### src/rtl/uc_prog_loader_if.sv
// Byte-stream receive handshake plus the core memory write port of the program loader.
// master drives bytes and observes writes; slave is the loader itself.
interface uc_prog_loader_if;
  logic       rx_valid;
  logic [7:0] rx_data;
  logic       rx_ready;
  logic [7:0] mem_addr;
  logic       mem_write_en;
  logic [7:0] mem_data;

  modport master (
    output rx_valid,
    output rx_data,
    input  rx_ready,
    input  mem_addr,
    input  mem_write_en,
    input  mem_data
  );

  modport slave (
    input  rx_valid,
    input  rx_data,
    output rx_ready,
    output mem_addr,
    output mem_write_en,
    output mem_data
  );
endinterface

### src/rtl/uc_prog_loader.sv
// Framed program loader (HEADER, LEN, data, CSUM) writing core memory; write strobe 1 cycle after each data byte.
// Accepts one byte per cycle until the image checks out, then deasserts rx_ready and releases the core from reset.
module uc_prog_loader #(
  parameter logic [7:0]  BASE_ADDR = 8'h00,
  parameter logic [7:0]  HEADER    = 8'hA5,
  parameter int unsigned TIMEOUT   = 1000
) (
  input  logic              clk,
  input  logic              arst_n,
  uc_prog_loader_if.slave   bus,
  output logic              core_rst_n,
  output logic              load_done,
  output logic              load_err
);

  typedef enum logic [2:0] {
    S_IDLE,
    S_LEN,
    S_DATA,
    S_CSUM,
    S_DONE,
    S_ERR
  } state_t;

  localparam logic [15:0] TMO_LAST = 16'(TIMEOUT - 1);

  state_t     state, state_nxt;
  logic [8:0] cnt, cnt_nxt;
  logic [7:0] idx, idx_nxt;
  logic [7:0] acc, acc_nxt;
  logic [15:0] tcnt, tcnt_nxt;

  logic       rx_ready_q;
  logic [7:0] addr_q, addr_nxt;
  logic [7:0] data_q, data_nxt;
  logic       wen_q, wen_nxt;
  logic       core_rst_q, done_q, err_q;

  logic       hs;
  logic       running;
  logic       tmo_hit;
  logic [7:0] sum8;

  assign hs      = bus.rx_valid && rx_ready_q;
  assign running = (state == S_LEN) || (state == S_DATA) || (state == S_CSUM);
  assign tmo_hit = running && !hs && (tcnt == TMO_LAST);
  assign sum8    = acc + bus.rx_data;

  always_comb begin
    state_nxt = state;
    cnt_nxt   = cnt;
    idx_nxt   = idx;
    acc_nxt   = acc;
    addr_nxt  = addr_q;
    data_nxt  = data_q;
    wen_nxt   = 1'b0;
    tcnt_nxt  = (hs || !running) ? 16'd0 : tcnt + 16'd1;

    case (state)
      S_IDLE, S_ERR: begin
        if (hs && bus.rx_data == HEADER) state_nxt = S_LEN;
      end
      S_LEN: begin
        if (hs) begin
          // a zero length field encodes a full 256-byte image
          cnt_nxt   = (bus.rx_data == 8'h00) ? 9'd256 : {1'b0, bus.rx_data};
          idx_nxt   = 8'h00;
          acc_nxt   = 8'h00;
          state_nxt = S_DATA;
        end
      end
      S_DATA: begin
        if (hs) begin
          wen_nxt  = 1'b1;
          addr_nxt = BASE_ADDR + idx;
          data_nxt = bus.rx_data;
          idx_nxt  = idx + 8'd1;
          acc_nxt  = sum8;
          cnt_nxt  = cnt - 9'd1;
          if (cnt == 9'd1) state_nxt = S_CSUM;
        end
      end
      S_CSUM: begin
        if (hs) state_nxt = (sum8 == 8'h00) ? S_DONE : S_ERR;
      end
      default: ;
    endcase

    // an idle link inside a frame abandons it; writes already issued stay in memory
    if (tmo_hit) state_nxt = S_ERR;
  end

  always_ff @(posedge clk or negedge arst_n) begin
    if (!arst_n) begin
      state      <= S_IDLE;
      cnt        <= '0;
      idx        <= '0;
      acc        <= '0;
      tcnt       <= '0;
      rx_ready_q <= 1'b0;
      addr_q     <= BASE_ADDR;
      data_q     <= '0;
      wen_q      <= 1'b0;
      core_rst_q <= 1'b0;
      done_q     <= 1'b0;
      err_q      <= 1'b0;
    end else begin
      state      <= state_nxt;
      cnt        <= cnt_nxt;
      idx        <= idx_nxt;
      acc        <= acc_nxt;
      tcnt       <= tcnt_nxt;
      rx_ready_q <= (state_nxt != S_DONE);
      addr_q     <= addr_nxt;
      data_q     <= data_nxt;
      wen_q      <= wen_nxt;
      core_rst_q <= (state_nxt == S_DONE);
      done_q     <= (state_nxt == S_DONE);
      err_q      <= (state_nxt == S_ERR);
    end
  end

  assign bus.rx_ready     = rx_ready_q;
  assign bus.mem_addr     = addr_q;
  assign bus.mem_write_en = wen_q;
  assign bus.mem_data     = data_q;
  assign core_rst_n       = core_rst_q;
  assign load_done        = done_q;
  assign load_err         = err_q;

endmodule

### src/flat_wrapper.sv
// flat-port wrapper written by rule: the top's interface ports become plain ports
module uc_prog_loader_flat 
#(
  parameter logic [7:0]  BASE_ADDR = 8'h00,
  parameter logic [7:0]  HEADER    = 8'hA5,
  parameter int unsigned TIMEOUT   = 1000
)
  (clk, arst_n, core_rst_n, load_done, load_err, bus_rx_valid, bus_rx_data, bus_rx_ready, bus_mem_addr, bus_mem_write_en, bus_mem_data);
  uc_prog_loader_if bus_i ();
  input  logic clk;
  input  logic arst_n;
  output logic core_rst_n;
  output logic load_done;
  output logic load_err;
  input wire logic [$bits(bus_i.rx_valid)-1:0] bus_rx_valid;
  input wire logic [$bits(bus_i.rx_data)-1:0] bus_rx_data;
  output wire logic [$bits(bus_i.rx_ready)-1:0] bus_rx_ready;
  output wire logic [$bits(bus_i.mem_addr)-1:0] bus_mem_addr;
  output wire logic [$bits(bus_i.mem_write_en)-1:0] bus_mem_write_en;
  output wire logic [$bits(bus_i.mem_data)-1:0] bus_mem_data;
  assign bus_i.rx_valid = bus_rx_valid;
  assign bus_i.rx_data = bus_rx_data;
  assign bus_rx_ready = bus_i.rx_ready;
  assign bus_mem_addr = bus_i.mem_addr;
  assign bus_mem_write_en = bus_i.mem_write_en;
  assign bus_mem_data = bus_i.mem_data;
  uc_prog_loader #(.BASE_ADDR(BASE_ADDR), .HEADER(HEADER), .TIMEOUT(TIMEOUT)) u_core (.clk(clk), .arst_n(arst_n), .bus(bus_i), .core_rst_n(core_rst_n), .load_done(load_done), .load_err(load_err));
endmodule
### config.mk
export PLATFORM = asap7
export DESIGN_NAME = uc_prog_loader_flat
export DESIGN_NICKNAME = d
export VERILOG_FILES = /design/src/rtl/uc_prog_loader_if.sv /design/src/rtl/uc_prog_loader.sv /design/src/flat_wrapper.sv
export SDC_FILE = /design/constraint.sdc
export NUM_CORES = 1
export LEC_CHECK = 0
export BUFFER_PORTS_ARGS = -buffer_cell BUFx4_ASAP7_75t_R
export CORE_MARGIN = 1
export CORE_UTILIZATION = 31
export CORNER = BC
export CTS_CLUSTER_DIAMETER = 50
export DETAILED_ROUTE_END_ITERATION = 7
export GPL_ROUTABILITY_DRIVEN = 0
export HOLD_SLACK_MARGIN = 15.0
export PLACE_DENSITY = 0.58
export SLEW_MARGIN = 20
export SYNTH_ARGS = -nofsm -noshare
export SYNTH_HDL_FRONTEND = slang
export SYNTH_SLANG_ARGS = --single-unit
export TNS_END_PERCENT = 5
### constraint.sdc
# times in ps, capacitances in fF
create_clock -name clk -period 320 [get_ports clk]
set_input_delay 32 -clock clk [delete_from_list [all_inputs] [get_ports clk]]
set_output_delay 32 -clock clk [all_outputs]
set_load 1 [all_outputs]
# == Word-level counts from Yosys, hierarchy flattened ==
# Cells that the tools add are included.
# op_classes
addsub,4
multipliers,0
div_mod_pow,0
n_lt_le_gt_ge,0
eq_ne,12
n_shift,0
muxes,20
bitwise,0
reduce_logical,16
# op_table
operator,count
case mux 8 bit (2 select lines),2
two-way mux 9 bit,3
two-way mux 8 bit,3
two-way mux 3 bit,6
case mux 9 bit (2 select lines),1
"adder 16 x 1 -> 16 bit, second input constant",1
"equality test 16 x 10 -> 1 bit, second input constant",1
logical NOT 8 bit,2
two-way mux 16 bit,1
case mux 3 bit (4 select lines),1
"equality test 3 bit, second input constant",3
"equality test 9 x 1 -> 1 bit, second input constant",1
"subtractor 9 x 1 -> 9 bit, second input constant",1
"adder 8 x 1 -> 8 bit, second input constant",1
adder 8 bit,1
"equality test 8 bit, second input constant",1
"equality test 3 x 2 -> 1 bit, second input constant",2
logical AND 1 bit,4
"!= test 2 x 1 -> 1 bit, second input constant",2
"equality test 3 x 1 -> 1 bit, second input constant",1
logical NOT 3 bit,1
logical OR 1 bit,3
two-way mux 1 bit,3
"!= test 3 bit, second input constant",1
5 further kinds,6
# totals
ff_bits,64
latch_bits,0
ramBits,0
mem_bits_ro,0
input_bits,11
out_inout_bits,21
word_cells,63
memories,0

# == Logic depth before layout (Yosys ltp) ==
# Gate-level depths: netlist of run 1.
# depth
word_depth,7
depth_mapped,9
ltp_nobuf,9

# == Least setup slack after synthesis of run 1 ==
# No wires, ideal clock.
# synth_timing
path_type,flip-flop to flip-flop
start,register u_core.acc[0]
end,"register u_core.core_rst_q, in the netlist u_core.core_rst_n"
arrival_time_ps,242.5
required_time_ps,305.3
setup_slack_ps,62.9
path_stages_with_launch,10
n_path_buf,0
synth_period_minus_slack_ps,257.1
cell_sequence,DFFASRHQNx1 -> INVx1 -> NAND2x1 -> FAx1 -> XNOR2x2 -> XNOR2x2 -> AND4x1 -> AND3x1 -> AND5x2 -> OA21x2
# synth_via
elab_chain_cells,7
# synth_lines
element,line,rtl
from (decl),uc_prog_loader.sv:30,"logic [7:0] acc, acc_nxt;"
from (signal assigned),uc_prog_loader.sv:111,acc <= acc_nxt;
adder 8 bit,uc_prog_loader.sv:47,assign sum8 = acc + bus.rx_data;
logical NOT 8 bit,uc_prog_loader.sv:84,if (hs) state_nxt = (sum8 == 8'h00) ? S_DONE : S_ERR;
two-way mux 1 bit,uc_prog_loader.sv:84,
two-way mux 3 bit,uc_prog_loader.sv:84,
case mux 3 bit (4 select lines),uc_prog_loader.sv:59,case (state)
two-way mux 3 bit,uc_prog_loader.sv:90,if (tmo_hit) state_nxt = S_ERR;
equality test 3 bit,uc_prog_loader.sv:117,core_rst_q <= (state_nxt == S_DONE);
to (signal assigned),uc_prog_loader.sv:117,
to (decl),uc_prog_loader.sv:37,"logic core_rst_q, done_q, err_q;"
# Every way passes these cells.
# A chain may end at the register's enable or synchronous reset.

# == Worst setup path after layout of run 1 ==
# Ends and elaborated chain as after synthesis.

==> results of run 1 <==
path summary, 6_finish.rpt:
| check | start | end | slack, ps | depth (start not counted) |
|---|---|---|---|---|
| min reg2reg | u_core.cnt[6] | u_core.cnt[6] | 39 | 1 |
| min in group clk | bus_rx_data[5] | u_core.cnt[5] | 20 | 4 |
| min | arst_n | u_core.acc[7] | 12 | 2 |
| max | u_core.acc[0] | u_core.core_rst_n | 50 | 9 |
| max reg2reg | u_core.acc[0] | u_core.core_rst_n | 50 | 9 |
| max in group asynchronous | arst_n | u_core.acc[3] | 257 | 2 |
stage by stage:
stage | total power (uW) | util (%) | hold slack [ps] | setup slack [ps]
after floorplan | 979 | - | 15.1 | 62.9
after global placement | 1110 | 36.3 | 39.0 | 56.4
after detailed placement | 1110 | 36.3 | 38.7 | 55.4
after CTS | 1330 | 37.6 | 16.8 | 51.0
after global routing | 1370 | 37.6 | 15.8 | 43.3
final | 1320 | 37.6 | 12.3 | 50.2
power by group:
part           total [uW]  internal, uW  leakage, uW  switching, uW
Sequential            501           402      0.00704           99.4
Combinational         604           325       0.0231            279
Clock                 219           103      0.00124            115
Total                1320           830       0.0314            494
logic make-up after synthesis:
group           after synthesis
flops                        64
fa+ha+maj                     4
xor+xnor                     18
buf+inv                      61
compound gates               88
other cells                   1
simple gates                129
routing by layer:
layer	GRT usage [%]	part of all wire (%)
M2	11.8	40
M4	2.01	7.2
M7	0	0
M3	11.1	50
M5	1.73	2.8
M6	0	0
registers in the layout, indices dropped and copies added, names as in the netlist, 3 cells and up:
register and count:
u_core.bus.mem_data 8, u_core.state 3, u_core.tcnt 16, u_core.acc 8
u_core.bus.mem_addr 8, u_core.cnt 9, u_core.idx 8
worst max-delay path: cells and delay by family (launching register included):
family / cells / cell delay, ps
compound gates: 1 / 19
xor+xnor: 2 / 52
fa+ha+maj: 1 / 24
buf+inv: 1 / 16
flops: 1 / 56
simple gates: 4 / 88
layout by cell type, fill, tap and decap left out, drive strengths merged, types with 3 or more instances in the layout:
cell type	n
AND2	23
AND3	25
AND4	8
AND5	3
AO21	21
AO22	5
AO221	3
AOI21	8
BUF	57
DFFASRHQN	64
INV	46
MAJ	3
NAND2	22
NOR2	6
OA21	20
OA31	3
OAI21	10
OAI22	12
OR2	13
OR3	18
OR4	6
TIEHI	64
XNOR2	9
XOR2	9
cell type report:
cell class | count | area [um2]
clock inverter | 4 | 0.335
multi-input combinational | 239 | 26.4
tie | 64 | 2.80
inverter | 42 | 1.84
timing repair buffer | 45 | 4.26
fill | 831 | 106
tap | 96 | 2.80
clock buffer | 12 | 1.30
sequential | 64 | 24.3
repair_timing:
action / in CTS / in global routing
hold buffers: 8 / 1
resized for setup: 0 / 0
endpoints found under the hold margin: 49 / 1
==> results by group, run 1 <==
Power
  – Leak Pwr: 0.0314 uW
  – Worst vdd ir: 3.37 mV
  – Pwr dens: 20700 nW/um2

Synthesis
  – Top post-synthesis cells by area: DFFASRHQNx1, AND3x1, OA21x2, AND2x2, NAND2x1
  – Post-synthesis xor/xnor area fraction: 5.34%
  – Synth area leader: DFFASRHQNx1
  – Post-synthesis sequential area ratio: 44.9%
  – Mapped Cells: 365
  – Synth cell types: 41
  – Adder-cell share of the synthesized area: 1.11%
  – Top cells by count, synth: DFFASRHQNx1, INVx1, AND3x1
  – Async SR Flop Fraction: 100%
  – Predominant post-synthesis flop cell: DFFASRHQNx1
  – Avg Inst Size Synth: 0.148 um2
  – Complex-gate fraction of the synthesized area: 19.3%
  – Top-area cell type share of the netlist area: 44.9%
  – Most common cell in the netlist: DFFASRHQNx1
  – Synthesized cell area: 54.0 um2
  – Largest family of logic cells by synthesized area: simple AND/OR/NAND/NOR gates
  – Simple-gate portion of the synthesized area: 23.2%
  – Flops & latches, synth: 64
  – Syn. warnings: 1

Route
  – Drt first-iter violations: 123
  – M3 routed WL: 491 um
  – M2 wire length: 397 um
  – Via count: 3633
  – DRT Pass-1 Iters: 3
  – Final WL: 988 um
  – DRC violation count after routing: 0
  – Vias per inst: 6.42
  – Post-DRT Antenna Nets: 0
  – M4 WL: 71 um
  – Wire per inst: 1.75 um

Timing
  – RSZ-0062 raised after global routing: no
  – Least-Margin Pin Slew: 177 ps
  – Slew Limit Headroom: 44.6%
  – Final cycle utilization of the critical path: 84.3%
  – Final min period: 270 ps
  – Final hold vios: 0
  – Final Slew Violations: 0
  – Layout Skew: 2.80 ps
  – Max Freq: 3710 MHz
  – Final setup fails: 0
  – Setup_tns: 0 ps

Die
  – IO Count: 32
  – Die width: 15.2 um
  – Num rows: 48
  – Core Area: 170 um2
  – Die H: 15.2 um
  – Die ar.: 231 um2
  – Initial Utilization: 31.8%

Clock tree
  – CTS tree: built
  – Root buffer cell: BUFx4
  – CTS Buf Count: 9
  – Reg clk slew, reported paths: 16 ps
  – Worst skew pair latency: 47 ps
  – Postcts setup bufs: 0
  – CTS H-tree depth: 3
  – Clock sink total: 64
  – Max Root-Sink Buffers: 2

Setup path
  – Worst endpoint required time: 353 ps
  – Slowest CP cell: DFFASRHQNx1
  – Startpoint types: register
  – Arrival time worst endpoint: 303 ps
  – CP endpoint kind: register
  – Most frequent CP cell: XNOR2x2
  – Largest fanout on the critical path: 5
  – Setup CP Type: register to register
  – Cell breakdown of the critical path: INVx1 -> NAND2x1 -> FAx1 -> XNOR2x2 -> XNOR2x2 -> AND4x1 -> AND3x1 -> AND5x2 -> OA21x2
  – Slowest cell delay on critical path: 56 ps

Layout
  – Post-Layout Cell Count: 566
  – Nets: 477
  – Area Overhead vs Synth: 18.5%
  – Proportion of layout cells with a drive suffix above 1: 32.1%
  – Design Area, Final: 64.0 um2
  – # diodes: 0

Placed design
  – I/O Buffers: 31
  – Dpl cell area: 61.7 um2
  – Placed cells: 541
  – Post-DP HPWL: 690 um

Global route
  – First-pass GRT wire length: 1.61 mm
  – GRT Resource Usage Total: 5.45%
  – Largest net degree at the start of global routing: 65
  – Total grt overflow: 0
  – Vias in the first global route: 3429

Job
  – Max-capacitance violation count: 0

Min path
  – Min-delay worst type: input port to async pin

Status
  – Status: finished clean
No activity file was read; power rests on OpenSTA's default activity.
==> run 2, diff against run 1 <==
==> constraint.sdc (replaced) <==
# times in ps, capacitances in fF
create_clock -name clk -period 260 [get_ports clk]
set_input_delay 26 -clock clk [delete_from_list [all_inputs] [get_ports clk]]
set_output_delay 26 -clock clk [all_outputs]
set_load 1 [all_outputs]
==> results by group, run 2 (same netlist as run 1, synthesis figures left out) <==
Die
  – Core Area: 170 um2
  – IO Count: 32
  – Die width: 15.2 um
  – Die ar.: 231 um2
  – Die H: 15.2 um
  – Initial Utilization: 31.8%
  – Num rows: 48

Setup path
  – RR Startpoint: u_core.acc[0]
  – Setup CP Type: register to register
  – Cell breakdown of the critical path: INVx1 -> NAND2x1 -> FAx1 -> XNOR2x2 -> XNOR2x2 -> AND4x1 -> AND3x1 -> AND5x2 -> OA21x2
  – Slowest cell delay on critical path: 45 ps
  – Crit path from: u_core.acc[0]
  – Slowest CP cell: DFFASRHQNx1
  – Reg-to-reg slack, setup: 7 ps
  – Most frequent CP cell: XNOR2x2
  – Arrival time worst endpoint: 286 ps
  – Startpoint types: register
  – Worst endpoint required time: 293 ps
  – CP endpoint kind: register
  – Largest fanout on the critical path: 4

Clock tree
  – CTS H-tree depth: 3
  – Reg clk slew, reported paths: 18 ps
  – Worst skew pair latency: 47 ps
  – CTS Buf Count: 9
  – CTS tree: built
  – Max Root-Sink Buffers: 2
  – Clock sink total: 64
  – Root buffer cell: BUFx4

Layout
  – Proportion of layout cells with a drive suffix above 1: 34.5%
  – Register area: 24.3 um2
  – Commonest non-fill, non-tap cells in the layout: DFFASRHQNx1, TIEHIx1, INVx1
  – Largest Register: u_core.tcnt
  – Nets: 494
  – Max FFs per register: 16
  – Area Overhead vs Synth: 21.5%
  – Post-Layout Cell Count: 583
  – Largest registers: u_core.tcnt x16, u_core.cnt x9
  – # diodes: 0
  – Area of the multi-input gates: 26.4 um2
  – Filler Cell Count: 835

Timing
  – Layout Skew: 3.47 ps
  – Slew Limit Headroom: 59.5%
  – Final Slew Violations: 0
  – Setup_tns: 0 ps
  – RSZ-0062 raised after global routing: no
  – Max Freq: 3950 MHz
  – Final cycle utilization of the critical path: 97.3%
  – Min setup slack post-route: 7.03 ps
  – Hold WS: 17.5 ps
  – Final setup fails: 0
  – Final min period: 253 ps
  – Least-Margin Pin Slew: 130 ps
  – Final hold vios: 0

Power
  – Sequential share of power: 35.8%
  – Net Sw Power: 620 uW
  – Leak Pwr: 0.0330 uW
  – Worst vdd ir: 4.45 mV
  – Internal: 1060 uW
  – Comb power frac: 46.6%
  – Sw frac: 36.9%
  – Clock power share: 17.5%
  – Pwr dens: 25600 nW/um2

Global route
  – GRT Resource Usage Total: 5.62%
  – Total grt overflow: 0
  – Largest net degree at the start of global routing: 56
  – Vias in the first global route: 3450
  – First-pass GRT wire length: 1.65 mm

Route
  – DRC violation count after routing: 0
  – Final WL: 1.01 mm
  – Drt first-iter violations: 82
  – M4 WL: 72 um
  – Vias per inst: 6.32
  – Wire per inst: 1.74 um
  – M3 routed WL: 512 um
  – M2 wire length: 405 um
  – DRT Pass-1 Iters: 3
  – Via count: 3682
  – Post-DRT Antenna Nets: 0

Placed design
  – I/O Buffers: 31
  – Placed cells: 548
  – Worst slack at placement: 9.28 ps
  – Post-DP HPWL: 699 um

Status
  – Status: finished clean

Min path
  – Min-delay worst type: input port to async pin

Job
  – Max-capacitance violation count: 0
## run 2: critical path: cells and delay by family, from the launching register on
kind	cells	cell delay [ps]
buffers and inverters	1	13
AOI/OAI and AO/OA	1	18
and+or+nand+nor	4	83
DFF	1	45
xor gates and xnor gates	2	52
adders and majority gates	1	25
## run 2: stage by stage
step                total power (uW)  instance area [um2]  utilization [%]
CTS                             1690                 65.4             38.5
detailed placement              1390                 62.4             36.7
finish                          1680                 65.6             38.6
floorplan                       1200                 56.8                -
global route                    1740                 65.6             38.6
global placement                1380                 62.4             36.7
## run 2: routing by layer
layer  global-route usage, %  vias to the layer above  share of wire (%)
M7                         0                        -                  0
M5                      1.22                        0                2.4
M3                      11.2                      150                 50
M2                      12.7                     2090                 40
M4                      2.30                       25                7.1
M6                         0                        0                  0
M1                         -                     1417                  -
## run 2: power by group through the flow
stage	clock network (uW)	logic, uW	registers [uW]
2_1_floorplan	0	604	601
3_3_place_gp	0	772	611
3_5_place_dp	0	774	612
4_1_cts	301	784	603
5_1_grt	313	820	611
6_report	295	783	602
## run 2: final timing paths
path | end | depth (start not counted)
worst min register to register | u_core.cnt[6] | 1
worst min-delay path | u_core.tcnt[5] | 3
min in group clk | u_core.acc[0] | 4
worst max register to register | u_core.core_rst_n | 9
max in group asynchronous | u_core.bus.mem_data[7] | 4
worst max-delay path | u_core.core_rst_n | 9
## run 2: area by class of cell
class / instances / share of cell area, %
well taps: 96 / 4.27
flip-flops and latches: 64 / 37.0
repair buffers: 62 / 8.64
tie cells: 64 / 4.27
multi-input cells: 239 / 40.3
inverters: 42 / 2.80
clock buffers: 11 / 2.11
clock inverters: 5 / 0.667
## run 2: repair_timing
action                     4_1_cts  5_1_grt
hold buffers                    17        1
gates resized for setup          0        0
hold endpoints to repair        80        1
setup buffers                    0        1
setup endpoints to repair        0        1
==> run 3, diff against run 2 <==
==> constraint.sdc (replaced) <==
# times in ps, capacitances in fF
create_clock -name clk -period 330 [get_ports clk]
set_input_delay 33 -clock clk [delete_from_list [all_inputs] [get_ports clk]]
set_output_delay 33 -clock clk [all_outputs]
set_load 1 [all_outputs]
==> results by group, run 3 (same netlist as run 1, synthesis figures left out) <==
Timing
  – Setup_tns: 0 ps
  – RSZ-0062 raised after global routing: no
  – Final hold vios: 0
  – Final setup fails: 0
  – Hold WS: 14.7 ps
  – Least-Margin Pin Slew: 151 ps
  – Max Freq: 3690 MHz
  – Final min period: 271 ps
  – Slew Limit Headroom: 52.7%
  – Layout Skew: 2.52 ps
  – Final Slew Violations: 0
  – Final cycle utilization of the critical path: 82.1%

Clock tree
  – Max Root-Sink Buffers: 2
  – Worst skew pair latency: 46 ps
  – Root buffer cell: BUFx4
  – CTS tree: built
  – Clock sink total: 64
  – Postcts setup bufs: 0
  – Post-CTS sizing: 0
  – CTS H-tree depth: 3
  – CTS Hold Bufs: 8
  – Reg clk slew, reported paths: 17 ps
  – CTS Buf Count: 9

Layout
  – Largest Register: u_core.tcnt
  – Area of the multi-input gates: 26.4 um2
  – # diodes: 0
  – Register area: 24.3 um2
  – Area Overhead vs Synth: 18.8%
  – Design Area, Final: 64.2 um2
  – Nets: 475
  – Proportion of layout cells with a drive suffix above 1: 31.8%
  – Commonest non-fill, non-tap cells in the layout: DFFASRHQNx1, TIEHIx1, INVx1
  – Filler Cell Count: 839
  – Max FFs per register: 16
  – Largest registers: u_core.tcnt x16, u_core.cnt x9

Placed design
  – Post-DP HPWL: 709 um
  – Dpl cell area: 61.6 um2
  – I/O Buffers: 31

Min path
  – Min-delay worst type: input port to async pin

Die
  – Die width: 15.2 um
  – Core Area: 170 um2
  – Die ar.: 231 um2
  – Initial Utilization: 31.8%
  – IO Count: 32
  – Die H: 15.2 um
  – Num rows: 48

Setup path
  – Startpoint types: register
  – Setup CP Type: register to register
  – Worst endpoint required time: 363 ps
  – Arrival time worst endpoint: 304 ps
  – Reg-to-reg slack, setup: 59 ps
  – Largest fanout on the critical path: 5
  – CP endpoint kind: register

Global route
  – Largest net degree at the start of global routing: 65
  – GRT Resource Usage Total: 5.60%
  – First-pass GRT wire length: 1.64 mm
  – Vias in the first global route: 3461
  – Total grt overflow: 0

Route
  – Final WL: 1.01 mm
  – Wire per inst: 1.79 um
  – Vias per inst: 6.41
  – DRT Pass-1 Iters: 4
  – Post-DRT Antenna Nets: 0
  – Drt first-iter violations: 72
  – Via count: 3616
  – DRC violation count after routing: 0

Job
  – Max-capacitance violation count: 0

Power
  – Leak Pwr: 0.0315 uW
  – Pwr dens: 20500 nW/um2
  – Worst vdd ir: 3.52 mV

Status
  – Status: finished clean
==> run 3: cell count changes in the layout (fill, tap and decap cells not counted) <==
cell    delta
BUFx12     -1
BUFx2     -10
BUFx3      -8
BUFx6f     -1
BUFx8      +3
INVx3      -1
INVx5      -1
==> run 3: power breakdown <==
group          total [uW]  internal [uW]  switching (uW)
combinational         589            314             275
sequential            485            390            95.3
clock                 243            131             112
total                1320            835             481
==> run 3: path summary, 6_finish.rpt <==
check | start | to | cells after the start
max | u_core.acc[0] | u_core.core_rst_n | 9
min | arst_n | u_core.tcnt[0] | 2
max reg2reg | u_core.acc[0] | u_core.core_rst_n | 9
min reg2reg | u_core.cnt[6] | u_core.cnt[6] | 1
max in group asynchronous | arst_n | u_core.bus.mem_data[2] | 2
min in group clk | bus_rx_data[1] | u_core.cnt[1] | 4
==> run 3: layer usage <==
layer | GRT usage [%] | wire (um)
M5 | 1.30 | 21
M2 | 12.0 | 401
M4 | 2.42 | 65
M3 | 11.6 | 521
M6 | 0 | 0
M7 | 0 | 0
==> run 3: area by class of cell <==
class	instances	area share, %
clock buffers	13	2.61
tie cells	64	4.36
multi-input cells	239	41.2
repair buffers	43	6.39
flip-flops and latches	64	37.8
clock inverters	3	0.409
inverters	42	2.86
well taps	96	4.36
==> run 3: through the flow <==
step | total power (uW) | util [%] | setup WS, ps | cells
2_1_floorplan | 949 | - | 72.9 | 428
6_report | 1320 | 37.7 | 59.2 | 564
3_5_place_dp | 1080 | 36.2 | 64.6 | 540
4_1_cts | 1330 | 37.7 | 60.4 | 564
3_3_place_gp | 1070 | 36.2 | 66.7 | 540
5_1_grt | 1370 | 37.7 | 52.8 | 564
==> run 3: critical path, stage by stage (launching register included) <==
cell         delay (ps)
DFFASRHQNx1          56
INVx1                17
NAND2x1              11
FAx1                 24
XNOR2x2              30
XNOR2x2              22
AND4x1               22
AND3x1               20
AND5x2               35
OA21x2               19
